## config.mk

```make
export PLATFORM = asap7
export DESIGN_NAME = fetch_unit
export DESIGN_NICKNAME = d
export VERILOG_FILES = /design/src/rtl/fetch_pkg.sv /design/src/rtl/fetch_fifo.sv /design/src/rtl/fetch_unit.sv
export SDC_FILE = /design/constraint.sdc
export NUM_CORES = 1
export LEC_CHECK = 0
export BUFFER_PORTS_ARGS = -buffer_cell BUFx2_ASAP7_75t_R
export CAP_MARGIN = 20
export CELL_PAD_IN_SITES_DETAIL_PLACEMENT = 0
export CELL_PAD_IN_SITES_GLOBAL_PLACEMENT = 1
export CORE_MARGIN = 1
export CORE_UTILIZATION = 43
export CORNER = WC
export CTS_CLUSTER_SIZE = 14
export DETAILED_ROUTE_END_ITERATION = 7
export GPL_ROUTABILITY_DRIVEN = 0
export MAX_ROUTING_LAYER = M5
export PLACE_DENSITY = 0.76
export SYNTH_ARGS = -nofsm -noshare
export SYNTH_HDL_FRONTEND = slang
export SYNTH_SLANG_ARGS = --single-unit
```

## constraint.sdc

```tcl
# times in ps, capacitances in fF
create_clock -name clk -period 438 [get_ports clk]
set_input_delay 65.7 -clock clk [delete_from_list [all_inputs] [get_ports clk]]
set_output_delay 65.7 -clock clk [all_outputs]
set_load 1 [all_outputs]
```

## src/rtl/fetch_pkg.sv

```systemverilog
// Shared definitions for the fetch stage: FSM states, instruction size and the buffered entry.
package fetch_pkg;

   typedef enum logic [1:0] {
      BOOT  = 2'd0,
      FETCH = 2'd1,
      HALT  = 2'd2
   } fetch_state_t;

   localparam int INSTR_BYTES  = 4;
   localparam int FETCH_ADDR_W = 32;
   localparam int FETCH_DATA_W = 32;

   typedef struct packed {
      logic [FETCH_DATA_W-1:0] instr;
      logic [FETCH_ADDR_W-1:0] pc;
   } fetch_entry_t;

endpackage

```

## src/rtl/fetch_fifo.sv

```systemverilog
// DEPTH-entry synchronous FIFO with flush; used for both the output buffer and the in-flight PC queue.
module fetch_fifo #(
   parameter int DEPTH = 2,
   parameter int WIDTH = 32,
   localparam int CW   = $clog2(DEPTH) + 1
) (
   input  logic             clk,
   input  logic             rst_n,
   input  logic             flush,
   input  logic             push,
   input  logic [WIDTH-1:0] wdata,
   input  logic             pop,
   output logic [WIDTH-1:0] rdata,
   output logic [CW-1:0]    count,
   output logic             empty,
   output logic             full
);

   localparam int AW = $clog2(DEPTH);
   localparam logic [CW-1:0] DEPTH_C = CW'(DEPTH);

   logic [WIDTH-1:0] mem_r [DEPTH];
   logic [AW-1:0]    wr_ptr_r;
   logic [AW-1:0]    rd_ptr_r;
   logic [CW-1:0]    count_r;
   logic             do_push_s;
   logic             do_pop_s;

   // Flush overrides any push or pop in the same cycle.
   always_comb begin
      do_push_s = 1'b0;
      do_pop_s  = 1'b0;
      if (flush) begin
         do_push_s = 1'b0;
         do_pop_s  = 1'b0;
      end else begin
         do_push_s = push && (count_r != DEPTH_C);
         do_pop_s  = pop && (count_r != '0);
      end
   end

   // Entry storage.
   always_ff @(posedge clk or negedge rst_n) begin
      if (!rst_n) begin
         for (int i = 0; i < DEPTH; i++) begin
            mem_r[i] <= '0;
         end
      end else if (do_push_s) begin
         mem_r[wr_ptr_r] <= wdata;
      end
   end

   // Pointer and occupancy bookkeeping.
   always_ff @(posedge clk or negedge rst_n) begin
      if (!rst_n) begin
         wr_ptr_r <= '0;
         rd_ptr_r <= '0;
         count_r  <= '0;
      end else if (flush) begin
         wr_ptr_r <= '0;
         rd_ptr_r <= '0;
         count_r  <= '0;
      end else begin
         if (do_push_s) begin
            wr_ptr_r <= wr_ptr_r + AW'(1'b1);
         end
         if (do_pop_s) begin
            rd_ptr_r <= rd_ptr_r + AW'(1'b1);
         end
         count_r <= count_r + CW'(do_push_s) - CW'(do_pop_s);
      end
   end

   assign rdata = mem_r[rd_ptr_r];
   assign count = count_r;
   assign empty = (count_r == '0);
   assign full  = (count_r == DEPTH_C);

endmodule

```

## src/rtl/fetch_unit.sv

```systemverilog
// PC and instruction-fetch stage with redirect flushing.
// Optional misaligned-redirect fault/halt when FETCH_ALIGN_CHECK_EN is defined.
module fetch_unit
   import fetch_pkg::*;
#(
   parameter int ADDR_W = 32,
   parameter int DATA_W = 32,
   parameter int DEPTH  = 2,
   parameter logic [ADDR_W-1:0] RESET_PC = ADDR_W'(32'h0000_0000)
) (
   input  logic              clk,
   input  logic              rst_n,
   input  logic              redirect_valid,
   input  logic [ADDR_W-1:0] redirect_pc,
   output logic              imem_req_valid,
   input  logic              imem_req_ready,
   output logic [ADDR_W-1:0] imem_req_addr,
   input  logic              imem_rsp_valid,
   input  logic [DATA_W-1:0] imem_rsp_data,
   output logic              out_valid,
   input  logic              out_ready,
   output logic [DATA_W-1:0] out_instr,
   output logic [ADDR_W-1:0] out_pc,
   output logic              fault
);

   localparam int CW = $clog2(DEPTH) + 1;
   localparam logic [CW:0]       DEPTH_C = (CW+1)'(DEPTH);
   localparam logic [ADDR_W-1:0] PC_STEP = ADDR_W'(INSTR_BYTES);

   fetch_state_t      state_r;
   fetch_state_t      state_next_s;
   logic [ADDR_W-1:0] pc_r;
   logic [ADDR_W-1:0] target_s;
   logic [CW-1:0]     outstanding_r;
   logic [CW-1:0]     outstanding_next_s;
   logic [CW-1:0]     drop_cnt_r;
   logic              fault_r;
   logic              aligned_s;
   logic              fault_hit_s;
   logic              redirect_ok_s;
   logic              credit_s;
   logic              req_valid_s;
   logic              req_fire_s;
   logic              rsp_keep_s;
   logic              out_fire_s;

   logic [ADDR_W-1:0]        pq_head_s;
   logic [CW-1:0]            pq_count_s;
   logic                     pq_empty_s;
   logic                     pq_full_s;
   logic [DATA_W+ADDR_W-1:0] of_head_s;
   logic [CW-1:0]            of_count_s;
   logic                     of_empty_s;
   logic                     of_full_s;
   logic                     unused_ok_s;

`ifdef FETCH_ALIGN_CHECK_EN
   assign aligned_s = (redirect_pc[1:0] == 2'b00);
`else
   assign aligned_s = 1'b1;
`endif

   // A halted unit ignores redirects; a misaligned one faults instead of redirecting.
   assign fault_hit_s   = redirect_valid && (state_r != HALT) && !aligned_s;
   assign redirect_ok_s = redirect_valid && (state_r != HALT) && aligned_s;
   assign target_s      = {redirect_pc[ADDR_W-1:2], 2'b00};

   assign credit_s    = (({1'b0, outstanding_r} + {1'b0, of_count_s}) < DEPTH_C);
   assign req_valid_s = (state_r == FETCH) && credit_s && !fault_hit_s;
   assign req_fire_s  = req_valid_s && imem_req_ready;
   assign rsp_keep_s  = imem_rsp_valid && !redirect_ok_s && (drop_cnt_r == '0);
   assign out_fire_s  = !of_empty_s && out_ready;

   assign outstanding_next_s = outstanding_r + CW'(req_fire_s) - CW'(imem_rsp_valid);

   // Next-state logic for the BOOT/FETCH/HALT sequencer.
   always_comb begin
      state_next_s = state_r;
      case (state_r)
         BOOT: begin
            if (fault_hit_s) state_next_s = HALT;
            else             state_next_s = FETCH;
         end
         FETCH: begin
            if (fault_hit_s) state_next_s = HALT;
            else             state_next_s = FETCH;
         end
         HALT:    state_next_s = HALT;
         default: state_next_s = BOOT;
      endcase
   end

   // State, PC, request accounting and sticky fault.
   always_ff @(posedge clk or negedge rst_n) begin
      if (!rst_n) begin
         state_r       <= BOOT;
         pc_r          <= RESET_PC;
         outstanding_r <= '0;
         drop_cnt_r    <= '0;
         fault_r       <= 1'b0;
      end else begin
         state_r       <= state_next_s;
         outstanding_r <= outstanding_next_s;
         if (fault_hit_s) begin
            fault_r <= 1'b1;
         end
         // Everything still outstanding after a redirect belongs to the wrong path.
         if (redirect_ok_s) begin
            pc_r       <= target_s;
            drop_cnt_r <= outstanding_next_s;
         end else begin
            if (req_fire_s) begin
               pc_r <= pc_r + PC_STEP;
            end
            if (imem_rsp_valid && (drop_cnt_r != '0)) begin
               drop_cnt_r <= drop_cnt_r - CW'(1'b1);
            end
         end
      end
   end

   fetch_fifo #(.DEPTH(DEPTH), .WIDTH(ADDR_W)) u_pc_queue (
      .clk   (clk),
      .rst_n (rst_n),
      .flush (redirect_ok_s),
      .push  (req_fire_s && !redirect_ok_s),
      .wdata (pc_r),
      .pop   (rsp_keep_s),
      .rdata (pq_head_s),
      .count (pq_count_s),
      .empty (pq_empty_s),
      .full  (pq_full_s)
   );

   fetch_fifo #(.DEPTH(DEPTH), .WIDTH(DATA_W + ADDR_W)) u_out_fifo (
      .clk   (clk),
      .rst_n (rst_n),
      .flush (redirect_ok_s),
      .push  (rsp_keep_s),
      .wdata ({imem_rsp_data, pq_head_s}),
      .pop   (out_fire_s),
      .rdata (of_head_s),
      .count (of_count_s),
      .empty (of_empty_s),
      .full  (of_full_s)
   );

   assign imem_req_valid = req_valid_s;
   assign imem_req_addr  = pc_r;
   assign out_valid      = !of_empty_s;
   assign out_instr      = of_empty_s ? '0 : of_head_s[DATA_W+ADDR_W-1:ADDR_W];
   assign out_pc         = of_empty_s ? '0 : of_head_s[ADDR_W-1:0];
   assign fault          = fault_r;

   assign unused_ok_s = &{1'b0, pq_count_s, pq_empty_s, pq_full_s, of_full_s, redirect_pc[1:0]};

endmodule

```

# ---- After elaboration in Yosys (flattened, before gate mapping)
# Index checks and enable logic that the tools add are counted.
dict set report word_totals {
  input_bits 70
  register_bits 238
  output_inout_bits 99
  wordCells 105
}
dict set report op_classes {
  eq_ne 5
  order_cmp 7
  n_reduce_logical 29
  bitwise 4
  n_addsub 13
  mux 33
}
# operator n
set ops {}
lappend ops {{$mux W32} 8}
lappend ops {{$mux W64} 4}
lappend ops {{$bwmux W128} 1}
lappend ops {{$bwmux W64} 1}
lappend ops {{$demux W64 S1} 1}
lappend ops {{$add A32 B3 Y32 const B} 1}
lappend ops {{$demux W32 S1} 1}
lappend ops {{$reduce_bool A2 Y1} 9}
lappend ops {{$logic_and A1 B1 Y1} 14}
lappend ops {{$mux W1} 12}
lappend ops {{$ge A2 B2 Y1 const B} 4}
lappend ops {{$mux W2} 4}
lappend ops {{$not A1 Y2} 4}
lappend ops {{$add A2 B1 Y2} 3}
lappend ops {{$logic_not A2 Y1} 3}
lappend ops {{$ne A2 B2 Y1 const B} 3}
lappend ops {{$sub A2 B1 Y2} 3}
lappend ops {{$add A1 B1 Y1 const B} 4}
lappend ops {{$lt A2 B1 Y1 const B} 2}
lappend ops {{$pmux W2 S2} 1}
lappend ops {{$add A2 B2 Y3} 1}
lappend ops {{$lt A3 B2 Y1 const B} 1}
lappend ops {{$eq A2 B1 Y1 const B} 1}
lappend ops {{$eq A2 B2 Y1 const B} 1}
lappend ops {{other kinds (3)} 4}

# ---- Depth between registers and ports, before layout
# Gate-level depths: netlist of the first run.
dict set report logic_depth {
  word_depth 10
  ltp_mapped 8
  depth_no_buf 5
}

# ---- Modules after synthesis
# Synthesis of the first run repeated with hierarchy kept, for this count alone.
dict set report unflattened {
  hier_cells 1392
  hier_area_um2 192.004
}
# module area_each_um2 cells_each seq_area_each_um2 n_inst
set modules_own_cells {}
lappend modules_own_cells {{fetch_fifo at u_out_fifo} 97.322 666 50.039 1}
lappend modules_own_cells {{fetch_fifo at u_pc_queue} 51.934 379 25.777 1}
lappend modules_own_cells {fetch_unit 42.749 347 13.647 1}

# ---- Worst setup path after synthesis of the first run
# OpenSTA, ideal clock, no wires.
dict set report synth_path {
  path_type {register -> register}
  startpoint {reg pc_r[10], in the netlist imem_req_addr[10]}
  endpoint {reg pc_r[28], in the netlist imem_req_addr[28]}
  setup_time_ps 35.8
  required_ps 402.2
  path_stages_with_launch 7
  path_buffers 1
  slack_ps -45.4
  t_arrival_ps 447.7
  synth_period_minus_slack_ps 483.4
  path_cell_list {DFFASRHQNx1 OR4x1 OR4x1 BUFx6f OR5x1 NOR3x1 AO221x1}
}
dict set report synth_between {
  elab_chain_len 3
}
# item line
set synth_rtl {}
lappend synth_rtl {{start: declaration} fetch_unit.sv:33} ;# logic [ADDR_W-1:0] pc_r;
lappend synth_rtl {{start signal: assignment} fetch_unit.sv:110} ;# pc_r <= target_s;
lappend synth_rtl {{start signal: assignment} fetch_unit.sv:114} ;# pc_r <= pc_r + PC_STEP;
lappend synth_rtl {{$add A32 B3 Y32} fetch_unit.sv:114}
lappend synth_rtl {{$mux W32} fetch_unit.sv:113} ;# if (req_fire_s) begin
lappend synth_rtl {{$mux W32} fetch_unit.sv:109} ;# if (redirect_ok_s) begin
# Every way passes these cells. The select of a mux whose other input is x is not followed.
# A chain may end at the register's enable or synchronous reset.

# ---- Worst setup path after layout of the first run
dict set report layout_path {
  startpoint {reg u_out_fifo.count_r[1], in the netlist u_out_fifo.count[1]}
  endpoint {out out_instr[11]}
}
dict set report layout_between {
  elab_chain_len 2
}
# item line
set layout_rtl {}
lappend layout_rtl {{start: declaration} fetch_fifo.sv:25} ;# logic [CW-1:0] count_r;
lappend layout_rtl {{start signal: assignment} fetch_fifo.sv:70} ;# count_r <= count_r + CW'(do_push_s) - CW'(do_pop_s);
lappend layout_rtl {{$logic_not A2 Y1} fetch_fifo.sv:76} ;# assign empty = (count_r == '0);
lappend layout_rtl {{$mux W32} fetch_unit.sv:152} ;# assign out_instr = of_empty_s ? '0 : of_head_s[DATA_W+ADDR_W-1:ADDR_W];
lappend layout_rtl {{end: declaration} fetch_unit.sv:22} ;# output logic [DATA_W-1:0] out_instr,
# Every way passes these cells.

==> results of run 1 <==
-- final timing paths --
check / from / endpoint / slack (ps) / cells past startpoint
worst max register to register: u_out_fifo.count[1] / u_pc_queue.mem_r[47] / -79 / 10
worst min-delay path: rst_n / u_pc_queue.mem_r[44] / 8 / 4
min in group clk: redirect_valid / u_pc_queue.wr_ptr_r / 15 / 4
worst min register to register: u_pc_queue.mem_r[9] / u_pc_queue.mem_r[9] / 102 / 2
max in group asynchronous: rst_n / u_out_fifo.mem_r[51] / 346 / 4
worst max-delay path: u_out_fifo.count[1] / out_instr[11] / -110 / 7
-- layout make-up --
cell class                 count  area, µm²  share of cell area (%)
inverter                     135       6.14                    2.55
clock buffer                  49       6.98                    2.90
sequential                   228       86.4                    35.9
tie                          233       10.2                    4.24
timing repair buffer         518       49.4                    20.6
tap                          150       4.37                    1.82
multi-input combinational    754       76.9                    32.0
clock inverter                 1     0.0729                  0.0303
-- registers in the layout, indices dropped and copies added, names as in the netlist --
register and cells:
u_pc_queue.mem_r 60, u_out_fifo.wr_ptr_r 1, state_r 2, u_pc_queue.rd_ptr_r 1, u_out_fifo.count 2, u_pc_queue.wr_ptr_r 1, u_out_fifo.rd_ptr_r 1, outstanding_r 2
u_out_fifo.mem_r 124, imem_req_addr 30, u_pc_queue.count 2, drop_cnt_r 2
-- logic make-up (layout without fill, tap and decap cells) --
group	count (synthesis)	after routing	share of synthesized area, %
compound gates	346	346	20.1
xor+xnor	21	21	1.94
buf+inv	287	703	9.85
flops	228	228	48.6
other cells	2	233	0.0492
simple gates	387	387	19.5
-- through the flow --
stage          worst slack, ps  hold slack [ps]
2_1_floorplan            -36.6             37.5
3_3_place_gp             -14.9              100
3_5_place_dp             -15.1              101
4_1_cts                   -116             2.42
5_1_grt                   -133             1.78
6_report                  -110             7.77
-- tightest hold or removal path, cell delays in order --
cell and delay, ps:
BUFx2 19, BUFx2 23, BUFx8 35, BUFx6f 53
-- power groups by stage --
stage	logic [mW]	registers [mW]	clock network, mW
final	0.956	0.960	0.398
after CTS	0.925	0.959	0.404
after floorplan	0.692	0.939	0
after detailed placement	0.805	0.951	0
after global placement	0.796	0.949	0
after global routing	1.01	0.973	0.421
-- per-layer routing --
metal | vias up | track usage (%) | share of wire (%)
M7 | - | - | 0
M4 | 113 | 1.85 | 8.1
M1 | 5090 | - | -
M2 | 7354 | 23.2 | 39
M5 | 0 | 2.15 | 2.9
M6 | 0 | - | 0
M3 | 625 | 19.8 | 50
-- cells in the mapped netlist --
| cell | instances |
|---|---|
| OA21x2 | 161 |
| AO222x2 | 1 |
| AO22x2 | 1 |
| AND5x1 | 1 |
| BUFx5 | 1 |
| AND2x2 | 28 |
| AO31x2 | 1 |
| AND3x1 | 8 |
| OR4x2 | 6 |
| TIELOx1 | 1 |
| OA211x2 | 68 |
| BUFx6f | 4 |
| DFFASRHQNx1 | 228 |
| OAI21x1 | 12 |
| AOI21x1 | 2 |
| XOR2x2 | 1 |
| OR5x2 | 6 |
| TIEHIx1 | 1 |
| BUFx4f | 2 |
| AND4x1 | 2 |
| INVx1 | 135 |
| BUFx2 | 137 |
| OR2x4 | 1 |
| AO221x1 | 2 |
| AO21x1 | 91 |
| AO22x1 | 7 |
| NAND2x1 | 223 |
| OR4x1 | 16 |
| OR5x1 | 2 |
| XNOR2x1 | 6 |
| NOR2x1 | 67 |
| OR3x1 | 20 |
| OR2x2 | 6 |
| BUFx3 | 8 |
| XNOR2x2 | 14 |
| NOR3x1 | 1 |
-- what timing repair did --
action | 4_1_cts | 5_1_grt
hold endpoints to repair | 173 | 1
setup buffers | 40 | 21
endpoints found under the setup margin | 191 | 270
cloned | 24 | 7
hold buffers | 169 | 1
pin swaps | 18 | 26
==> run_results.csv, run 1 <==
group,metric,value,unit
outcome,status,"finished, violations left",
outcome,violations,"setup timing",
final_layout,fillers,2152,
clock_tree,cts_made_buffers,29,
setup_path,crit_slowest_cell,"DFFASRHQNx1",
clock_tree,cts_tree,"done",
power,power_switching,0.718,mW
floorplan,dieWidth,22.3,µm
floorplan,core-area,411,µm²
synth,syn_inst,1271,
final_layout,nets,1969,
power,leakage,2760,nW
synth,yosysTopAreaCellShare,48.6,%
final_layout,fin_cells,2068,
power,intPower,1.59,mW
setup_path,critPathLaunchType,"flop",
final_layout,drive_gt1_share,48.4,%
power,power.density,9620,mW/mm²
route,drt_wl_total,4.10,mm
route,dr_wl_m4,332,µm
final_layout,final_cell_mix,"BUFx2 (348), DFFASRHQNx1 (228), TIEHIx1 (228)",
route,dr_wl_m3,2.04,mm
synth,netlist.top_cell.by_area,"DFFASRHQNx1",
timing,finalSetupViolCount,220,
route,wl_m2,1.61,mm
final_layout,stdcell_area,241,µm²
timing,setup_ws,-110,ps
final_layout,final_common_cell,"BUFx2",
setup_path,criticalPathCategory,"reg -> out",
placed_design,port_buffers,161,
timing,hold_viol,0,
timing,period_needed,548,ps
clock_tree,htree_levels,1,
final_layout,antennaDiodeCount,0,
global_routing,grt_max_degree,76,
synth,yosysSeqAreaShare,48.6,%
hold_path,hp-class,"in -> async",
route,post-route-drc-count,0,
final_layout,syn2layout_area_growth,35.1,%
setup_path,path_delay_family,"buffers and inverters",
timing,relSlewSlack,46.1,%
clock_tree,cts-root-buf,"BUFx4",
power,swShare,31.1,%
placed_design,dpl.hpwl,2.51,mm
power,ir_drop,3.51,mV
global_routing,grt_pass1_vias,12300,
power,power,2.31,mW
synth,synth_cell_types,36,
setup_path,cp.arrival,482,ps
route,routedWlPerCell,1.98,µm
setup_path,worst_setup_path_end_kind,"output pin",
floorplan,ios,169,
power,pwr-share-clk,17.2,%
timing,finClkSkew,11.4,ps
global_routing,grt_pass1_wl,6.33,mm
route,dr.pass1.iters,4,
timing,fmax,1820,MHz
synth,syn_area_per_cell,0.140,µm²
synth,ys_ff_latch,228,
global_routing,track_usage,12.6,%
floorplan,start_util,43.3,%
power,p_comb_share,41.3,%
timing,fin_crit_sh,125,%
setup_path,critPathMaxStageDelay,92,ps
power,p_seq_share,41.5,%
floorplan,num_rows,75,
route,vias,13200,
clock_tree,clk_path_buf_depth,3,
synth,ys_warn_count,1,
placed_design,dp.cells,1758,
timing,worstMarginPinSlew,173,ps
synth,netlist_area,178,µm²
setup_path,critical_path_required,372,ps
global_routing,grt_overflow_total,0,
setup_path,path_cells,"BUFx3, BUFx6f, NAND2x2, BUFx12f, BUFx6f, OA211x2, BUFx3",
route,drtAntennaViolNets,0,
timing,finalMaxSlewViolations,0,
timing,rsz0062_at_grt,"true",
route,vias_per_cell,6.37,
clock_tree,clk_latency,148,ps
clock_tree,path_clk_slew,23,ps
floorplan,dieArea,499,µm²
setup_path,crit_buf_inv,5,
final_layout,final_util,58.5,%
route,drt_iter0_markers,261,
clock_tree,clock-sinks,228,
floorplan,dieHeight,22.3,µm
placed_design,dpl-instance-area,202,µm²
flow_run,cap_violations,0,
synth,synthTopCellsByArea,"DFFASRHQNx1 (49%), NAND2x1 (11%), OA21x2 (9.2%), BUFx2 (5.6%), AO21x1 (4.5%)",
setup_path,crit_path_max_fanout,6,
timing,setup_tns,-14127,ps
No activity file was read; power rests on OpenSTA's default activity.
==> inputs of run 2 (changes only) <==
SETUP_SLACK_MARGIN = 10.0   (was default)
==> run 2 against run 1 <==
- the flow still finishes with violations (setup timing)
- total power decreased by 2.1%
- worst setup slack improved by 6.3 ps
- sequential share of layout area increased by 0.75 points
- final cell count decreased by 1.2%
- register-to-register slack got worse by 25 ps
- final area decreased by 2.0%
- sequential power decreased by 2%
- first-iteration DRC count increased by 19%
- maximum frequency increased by 1.2%
- clock skew decreased by 0.58 ps
- largest cell class unchanged
- utilization decreased by 1.2 points
- die area unchanged
==> run_results.csv, run 2 (synthesis results as in run 1) <==
group,metric,value,unit
setup_path,critPathLaunchType,"flop",
final_layout,final_cell_mix,"BUFx2 (371), DFFASRHQNx1 (228), TIEHIx1 (228)",
route,post-route-drc-count,0,
floorplan,dieWidth,22.3,µm
timing,period_needed,542,ps
power,p_seq_share,41.7,%
hold_path,hp-class,"in -> async",
power,pwr-share-clk,18.0,%
floorplan,start_util,43.3,%
route,drt_wl_total,4.01,mm
route,drt_iter0_markers,310,
final_layout,final_common_cell,"BUFx2",
global_routing,track_usage,12.5,%
final_layout,nets,1944,
timing,finClkSkew,10.8,ps
timing,finalSetupViolCount,287,
timing,rsz0062_at_grt,"true",
placed_design,dpl-instance-area,202,µm²
final_layout,antennaDiodeCount,0,
setup_path,rrSetupSlack,-104,ps
final_layout,fillers,2092,
route,vias_per_cell,6.40,
floorplan,core-area,411,µm²
global_routing,grt_max_degree,78,
clock_tree,clock-sinks,228,
power,p_comb_share,40.3,%
power,power.density,9610,mW/mm²
clock_tree,cts-root-buf,"BUFx4",
setup_path,criticalPathCategory,"reg -> reg",
timing,finalMaxSlewViolations,0,
power,power_switching,0.696,mW
setup_path,crit_path_max_fanout,5,
flow_run,cap_violations,0,
timing,fin_crit_sh,124,%
floorplan,dieHeight,22.3,µm
route,routedWlPerCell,1.96,µm
clock_tree,path_clk_slew,23,ps
setup_path,worstReg2RegStart,"u_out_fifo.count[0]",
floorplan,dieArea,499,µm²
clock_tree,cts_tree,"done",
final_layout,syn2layout_area_growth,32.4,%
global_routing,grt_pass1_vias,12400,
timing,worstMarginPinSlew,177,ps
global_routing,grt_pass1_wl,6.33,mm
placed_design,dpl.hpwl,2.51,mm
timing,relSlewSlack,44.7,%
setup_path,cp.arrival,654,ps
power,intPower,1.57,mW
timing,setup_ws,-104,ps
floorplan,ios,169,
setup_path,reg2reg_depth,10,
clock_tree,htree_levels,1,
setup_path,worst_setup_path_end_kind,"flop",
route,dr.pass1.iters,4,
timing,fmax,1850,MHz
floorplan,num_rows,75,
setup_path,critical_path_required,550,ps
final_layout,final_util,57.3,%
setup_path,timing.rr.end,"u_pc_queue.mem_r[42]",
final_layout,stdcell_area,236,µm²
clock_tree,clk_path_buf_depth,3,
global_routing,grt_overflow_total,0,
power,leakage,2690,nW
clock_tree,clk_latency,148,ps
placed_design,port_buffers,161,
route,drtAntennaViolNets,0,
final_layout,largest-register,"u_out_fifo.mem_r",
route,vias,13100,
power,swShare,30.7,%
outcome,violations,"setup timing",
power,ir_drop,2.95,mV
timing,hold_viol,0,
outcome,status,"finished, violations left",
clock_tree,cts_made_buffers,29,
final_layout,drive_gt1_share,45.0,%
final_layout,largest_reg_flops,124,
==> run 2: power by group through the flow <==
stage	clock network (mW)	registers (mW)	logic (mW)
6_report	0.409	0.944	0.912
5_1_grt	0.434	0.957	0.966
4_1_cts	0.415	0.944	0.901
3_5_place_dp	0	0.951	0.804
3_3_place_gp	0	0.948	0.796
2_1_floorplan	0	0.939	0.693
==> run 2: worst max-delay path: stages, from the launching register on <==
cell and delay (ps):
DFFASRHQNx1 97, BUFx2 37, BUFx3 23, BUFx3 23
OAI21x1 13, OR4x1 83, OR4x2 96, BUFx3 40
BUFx10 35, NAND2x1 18, OA21x2 35
==> run 2: worst max path at each step <==
| stage | from | end | depth (start not counted) |
|---|---|---|---|
| 2_1_floorplan | imem_req_addr[10] | imem_req_addr[28] | 6 |
| 3_3_place_gp | state_r[1] | imem_req_addr[9] | 6 |
| 3_5_place_dp | state_r[1] | imem_req_addr[9] | 6 |
| 4_1_cts | u_out_fifo.count[0] | out_pc[17] | 6 |
| 5_1_grt | u_out_fifo.count[0] | u_pc_queue.mem_r[21] | 10 |
| 6_report | u_out_fifo.count[0] | u_pc_queue.mem_r[42] | 10 |
==> run 2: timing repair <==
item / 4_1_cts / 5_1_grt
hold buffers: 169 / 2
hold endpoints to repair: 176 / 2
cloned: 23 / 6
setup buffers: 30 / 6
setup endpoints to repair: 263 / 311
pin swaps: 7 / 1
==> run 2: through the flow <==
step	setup WS, ps	power [mW]	setup TNS, ps	hold slack (ps)	cells
floorplan	-36.6	1.63	-373	37.5	1502
global placement	-15.8	1.74	-211	102	1757
detailed placement	-20.5	1.75	-173	102	1757
CTS	-94.1	2.26	-17131	0.223	2029
global route	-113	2.36	-21982	0.226	2043
finish	-104	2.26	-18305	12.1	2043
==> run 2: per-layer routing <==
| layer | share of wire (%) | wire length [µm] | vias to the layer above | GRT usage [%] |
|---|---|---|---|---|
| M2 | 38 | 1540 | 7279 | 22.6 |
| M7 | 0 | 0 | - | - |
| M1 | - | - | 5039 | - |
| M6 | 0 | 0 | 0 | - |
| M5 | 2.5 | 99 | 0 | 1.85 |
| M3 | 50 | 2010 | 649 | 20.1 |
| M4 | 8.9 | 355 | 116 | 2.22 |
==> run 2: layout make-up <==
cell class                      count  area (µm²)  area share (%)
Clock buffer                       50        7.29            3.09
Sequential cell                   228        86.4            36.7
Inverter                          135        6.05            2.57
Timing Repair Buffer              493        47.0            19.9
Multi-Input combinational cell    754        74.3            31.5
Tie cell                          233        10.2            4.33
Tap cell                          150        4.37            1.86
==> inputs of run 3 (changes only) <==
CORE_UTILIZATION = 44   (was 43)
CTS_BUF_LIST = BUFx8_ASAP7_75t_R   (was default)
PLACE_DENSITY = 0.77   (was 0.76)
REMOVE_ABC_BUFFERS = 1   (was default)
==> run 3 against run 2 <==
- the flow still finishes with violations (setup timing)
- final area increased by 0.76%
- via count increased by 1.6%
- flip-flop and latch count unchanged
- die area decreased by 2.1%
- routed wire length increased by 7.0%
- first-iteration DRC count decreased by 24%
- non-clock buffer count decreased by 71
- final cell count decreased by 3.6%
- critical path depth decreased by 4
- critical endpoint is now out_pc[9]
- largest cell class unchanged
- largest power group unchanged
==> run_results.csv, run 3 (synthesis results as in run 1) <==
group,metric,value,unit
outcome,status,"finished, violations left",
outcome,violations,"setup timing",
final_layout,fin_cells,1970,
setup_path,crit_slowest_cell,"DFFASRHQNx1",
placed_design,pre_cts_slack,-26.3,ps
timing,finalSetupViolCount,254,
final_layout,final_util,59.3,%
global_routing,grt_max_degree,48,
power,p_seq_share,41.2,%
setup_path,critical_path_required,372,ps
final_layout,final_common_cell,"BUFx2",
clock_tree,clock-sinks,228,
power,power_switching,0.732,mW
power,pwr-share-clk,17.8,%
setup_path,critPathLaunchType,"flop",
power,leakage,2790,nW
route,drt_wl_total,4.29,mm
floorplan,start_util,44.5,%
placed_design,dpl.hpwl,2.48,mm
timing,hold_ws,4.30,ps
final_layout,nets,1873,
route,vias_per_cell,6.75,
route,dr_wl_m3,2.10,mm
power,swShare,31.2,%
floorplan,ios,169,
final_layout,antennaDiodeCount,0,
setup_path,cp.arrival,428,ps
setup_path,crit_buf_inv,4,
route,routedWlPerCell,2.18,µm
timing,rsz0062_at_grt,"true",
final_layout,final_cell_mix,"BUFx2 (240), DFFASRHQNx1 (228), TIEHIx1 (228)",
clock_tree,cts-root-buf,"BUFx8",
timing,relSlewSlack,49.9,%
setup_path,criticalPathCategory,"reg -> out",
setup_path,path_cells,"BUFx3, NAND2x2, BUFx12f, BUFx12f, OA211x2, BUFx3",
clock_tree,htree_levels,1,
setup_path,path_delay_family,"buffers and inverters",
global_routing,grt_pass1_wl,6.03,mm
route,post-route-drc-count,0,
hold_path,hold_depth,3,
setup_path,worstSetupStartpoint,"u_out_fifo.count[1]",
final_layout,stdcell_area,237,µm²
final_layout,largest-register,"u_out_fifo.mem_r",
power,p_comb_share,41.1,%
route,drt_iter0_markers,237,
placed_design,dp.cells,1740,
setup_path,worst_setup_path_end_kind,"output pin",
clock_tree,cts_tree,"done",
timing,period_needed,493,ps
clock_tree,clk_path_buf_depth,3,
hold_path,min_from,"imem_rsp_data[13]",
route,top_layer_used,"M5",
timing,worstMarginPinSlew,160,ps
power,intPower,1.61,mW
clock_tree,path_clk_slew,23,ps
floorplan,dieHeight,22.1,µm
setup_path,reg2reg_depth,9,
setup_path,crit_path_max_fanout,8,
clock_tree,clk_latency,120,ps
route,vias,13300,
floorplan,dieWidth,22.1,µm
clock_tree,cts_made_buffers,29,
timing,finClkSkew,7.91,ps
final_layout,drive_gt1_share,46.0,%
timing,finalMaxSlewViolations,0,
floorplan,core-area,400,µm²
placed_design,dpl-instance-area,201,µm²
setup_path,critPathMaxStageDelay,91,ps
timing,setup_ws,-55.4,ps
floorplan,num_rows,74,
power,power.density,9890,mW/mm²
route,dr.pass1.iters,4,
timing,setup_tns,-9000,ps
setup_path,crit_cells,6,
hold_path,hp-class,"in -> reg",
flow_run,cap_violations,0,
setup_path,worstReg2RegStart,"u_out_fifo.count[1]",
route,wl_m2,1.66,mm
power,ir_drop,2.65,mV
global_routing,grt_overflow_total,0,
timing,fmax,2030,MHz
power,power,2.35,mW
global_routing,grt_pass1_vias,11400,
placed_design,port_buffers,161,
route,drtAntennaViolNets,0,
route,dr_wl_m4,431,µm
final_layout,fillers,2126,
final_layout,largest_reg_flops,124,
floorplan,dieArea,489,µm²
timing,hold_viol,0,
timing,fin_crit_sh,113,%
global_routing,track_usage,12.6,%
final_layout,syn2layout_area_growth,33.4,%
run 3: cell types whose count changed in the layout (fill, tap and decap cells not counted), moves of 9 or more:
cell,delta
BUFx2,-131
NAND2x1,-52
NAND2x2,+52
BUFx3,+23
BUFx6f,+20
NOR2x1,-14
NOR2x2,+14
INVx1,+13
BUFx8,+9
run 3: worst register-to-register path, delay by kind of cell (launching register included):
family,cells,stage delay (ps)
buffers and inverters,4,146
XOR/XNOR,1,45
AND/OR/NAND/NOR,3,155
flip-flops,1,91
AO/OA/AOI/OAI,1,26
run 3: timing repair:
item                                   in CTS  in global routing
hold buffers                               66                 27
pin swaps                                  16                 41
cloned                                     14                 21
setup endpoints to repair                 221                284
endpoints found under the hold margin     153                 29
setup buffers                              20                 37
run 3: path summary, 6_finish.rpt:
path                                    endpoint  slack, ps
min in group asynchronous   u_pc_queue.mem_r[14]         21
setup / recovery                       out_pc[9]        -55
max in group asynchronous   u_out_fifo.mem_r[14]        298
setup reg to reg                imem_req_addr[5]        -54
hold reg to reg              u_out_fifo.mem_r[5]        102
hold / removal             u_out_fifo.mem_r[109]          4
run 3: per-layer routing:
layer	vias up	track usage, %
M6	0	-
M4	120	2.41
M1	4899	-
M7	-	-
M2	7494	23.7
M3	775	19.4
M5	0	1.94
run 3: final cells by class:
cell class	count	area, µm²	area share (%)
tie cells	233	10.2	4.29
flip-flops and latches	228	86.4	36.4
clock buffers	40	7.00	2.95
inverters	135	5.95	2.51
clock inverters	10	0.758	0.319
multi-input cells	754	78.1	32.9
repair buffers	422	44.6	18.8
well taps	148	4.32	1.82
run 3: power groups by stage:
| stage | clock network, mW | logic [mW] | registers (mW) |
|---|---|---|---|
| after floorplan | 0 | 0.664 | 0.954 |
| after global placement | 0 | 0.789 | 0.948 |
| after detailed placement | 0 | 0.794 | 0.951 |
| after CTS | 0.423 | 0.863 | 0.943 |
| after global routing | 0.440 | 1.01 | 0.980 |
| final | 0.418 | 0.964 | 0.967 |
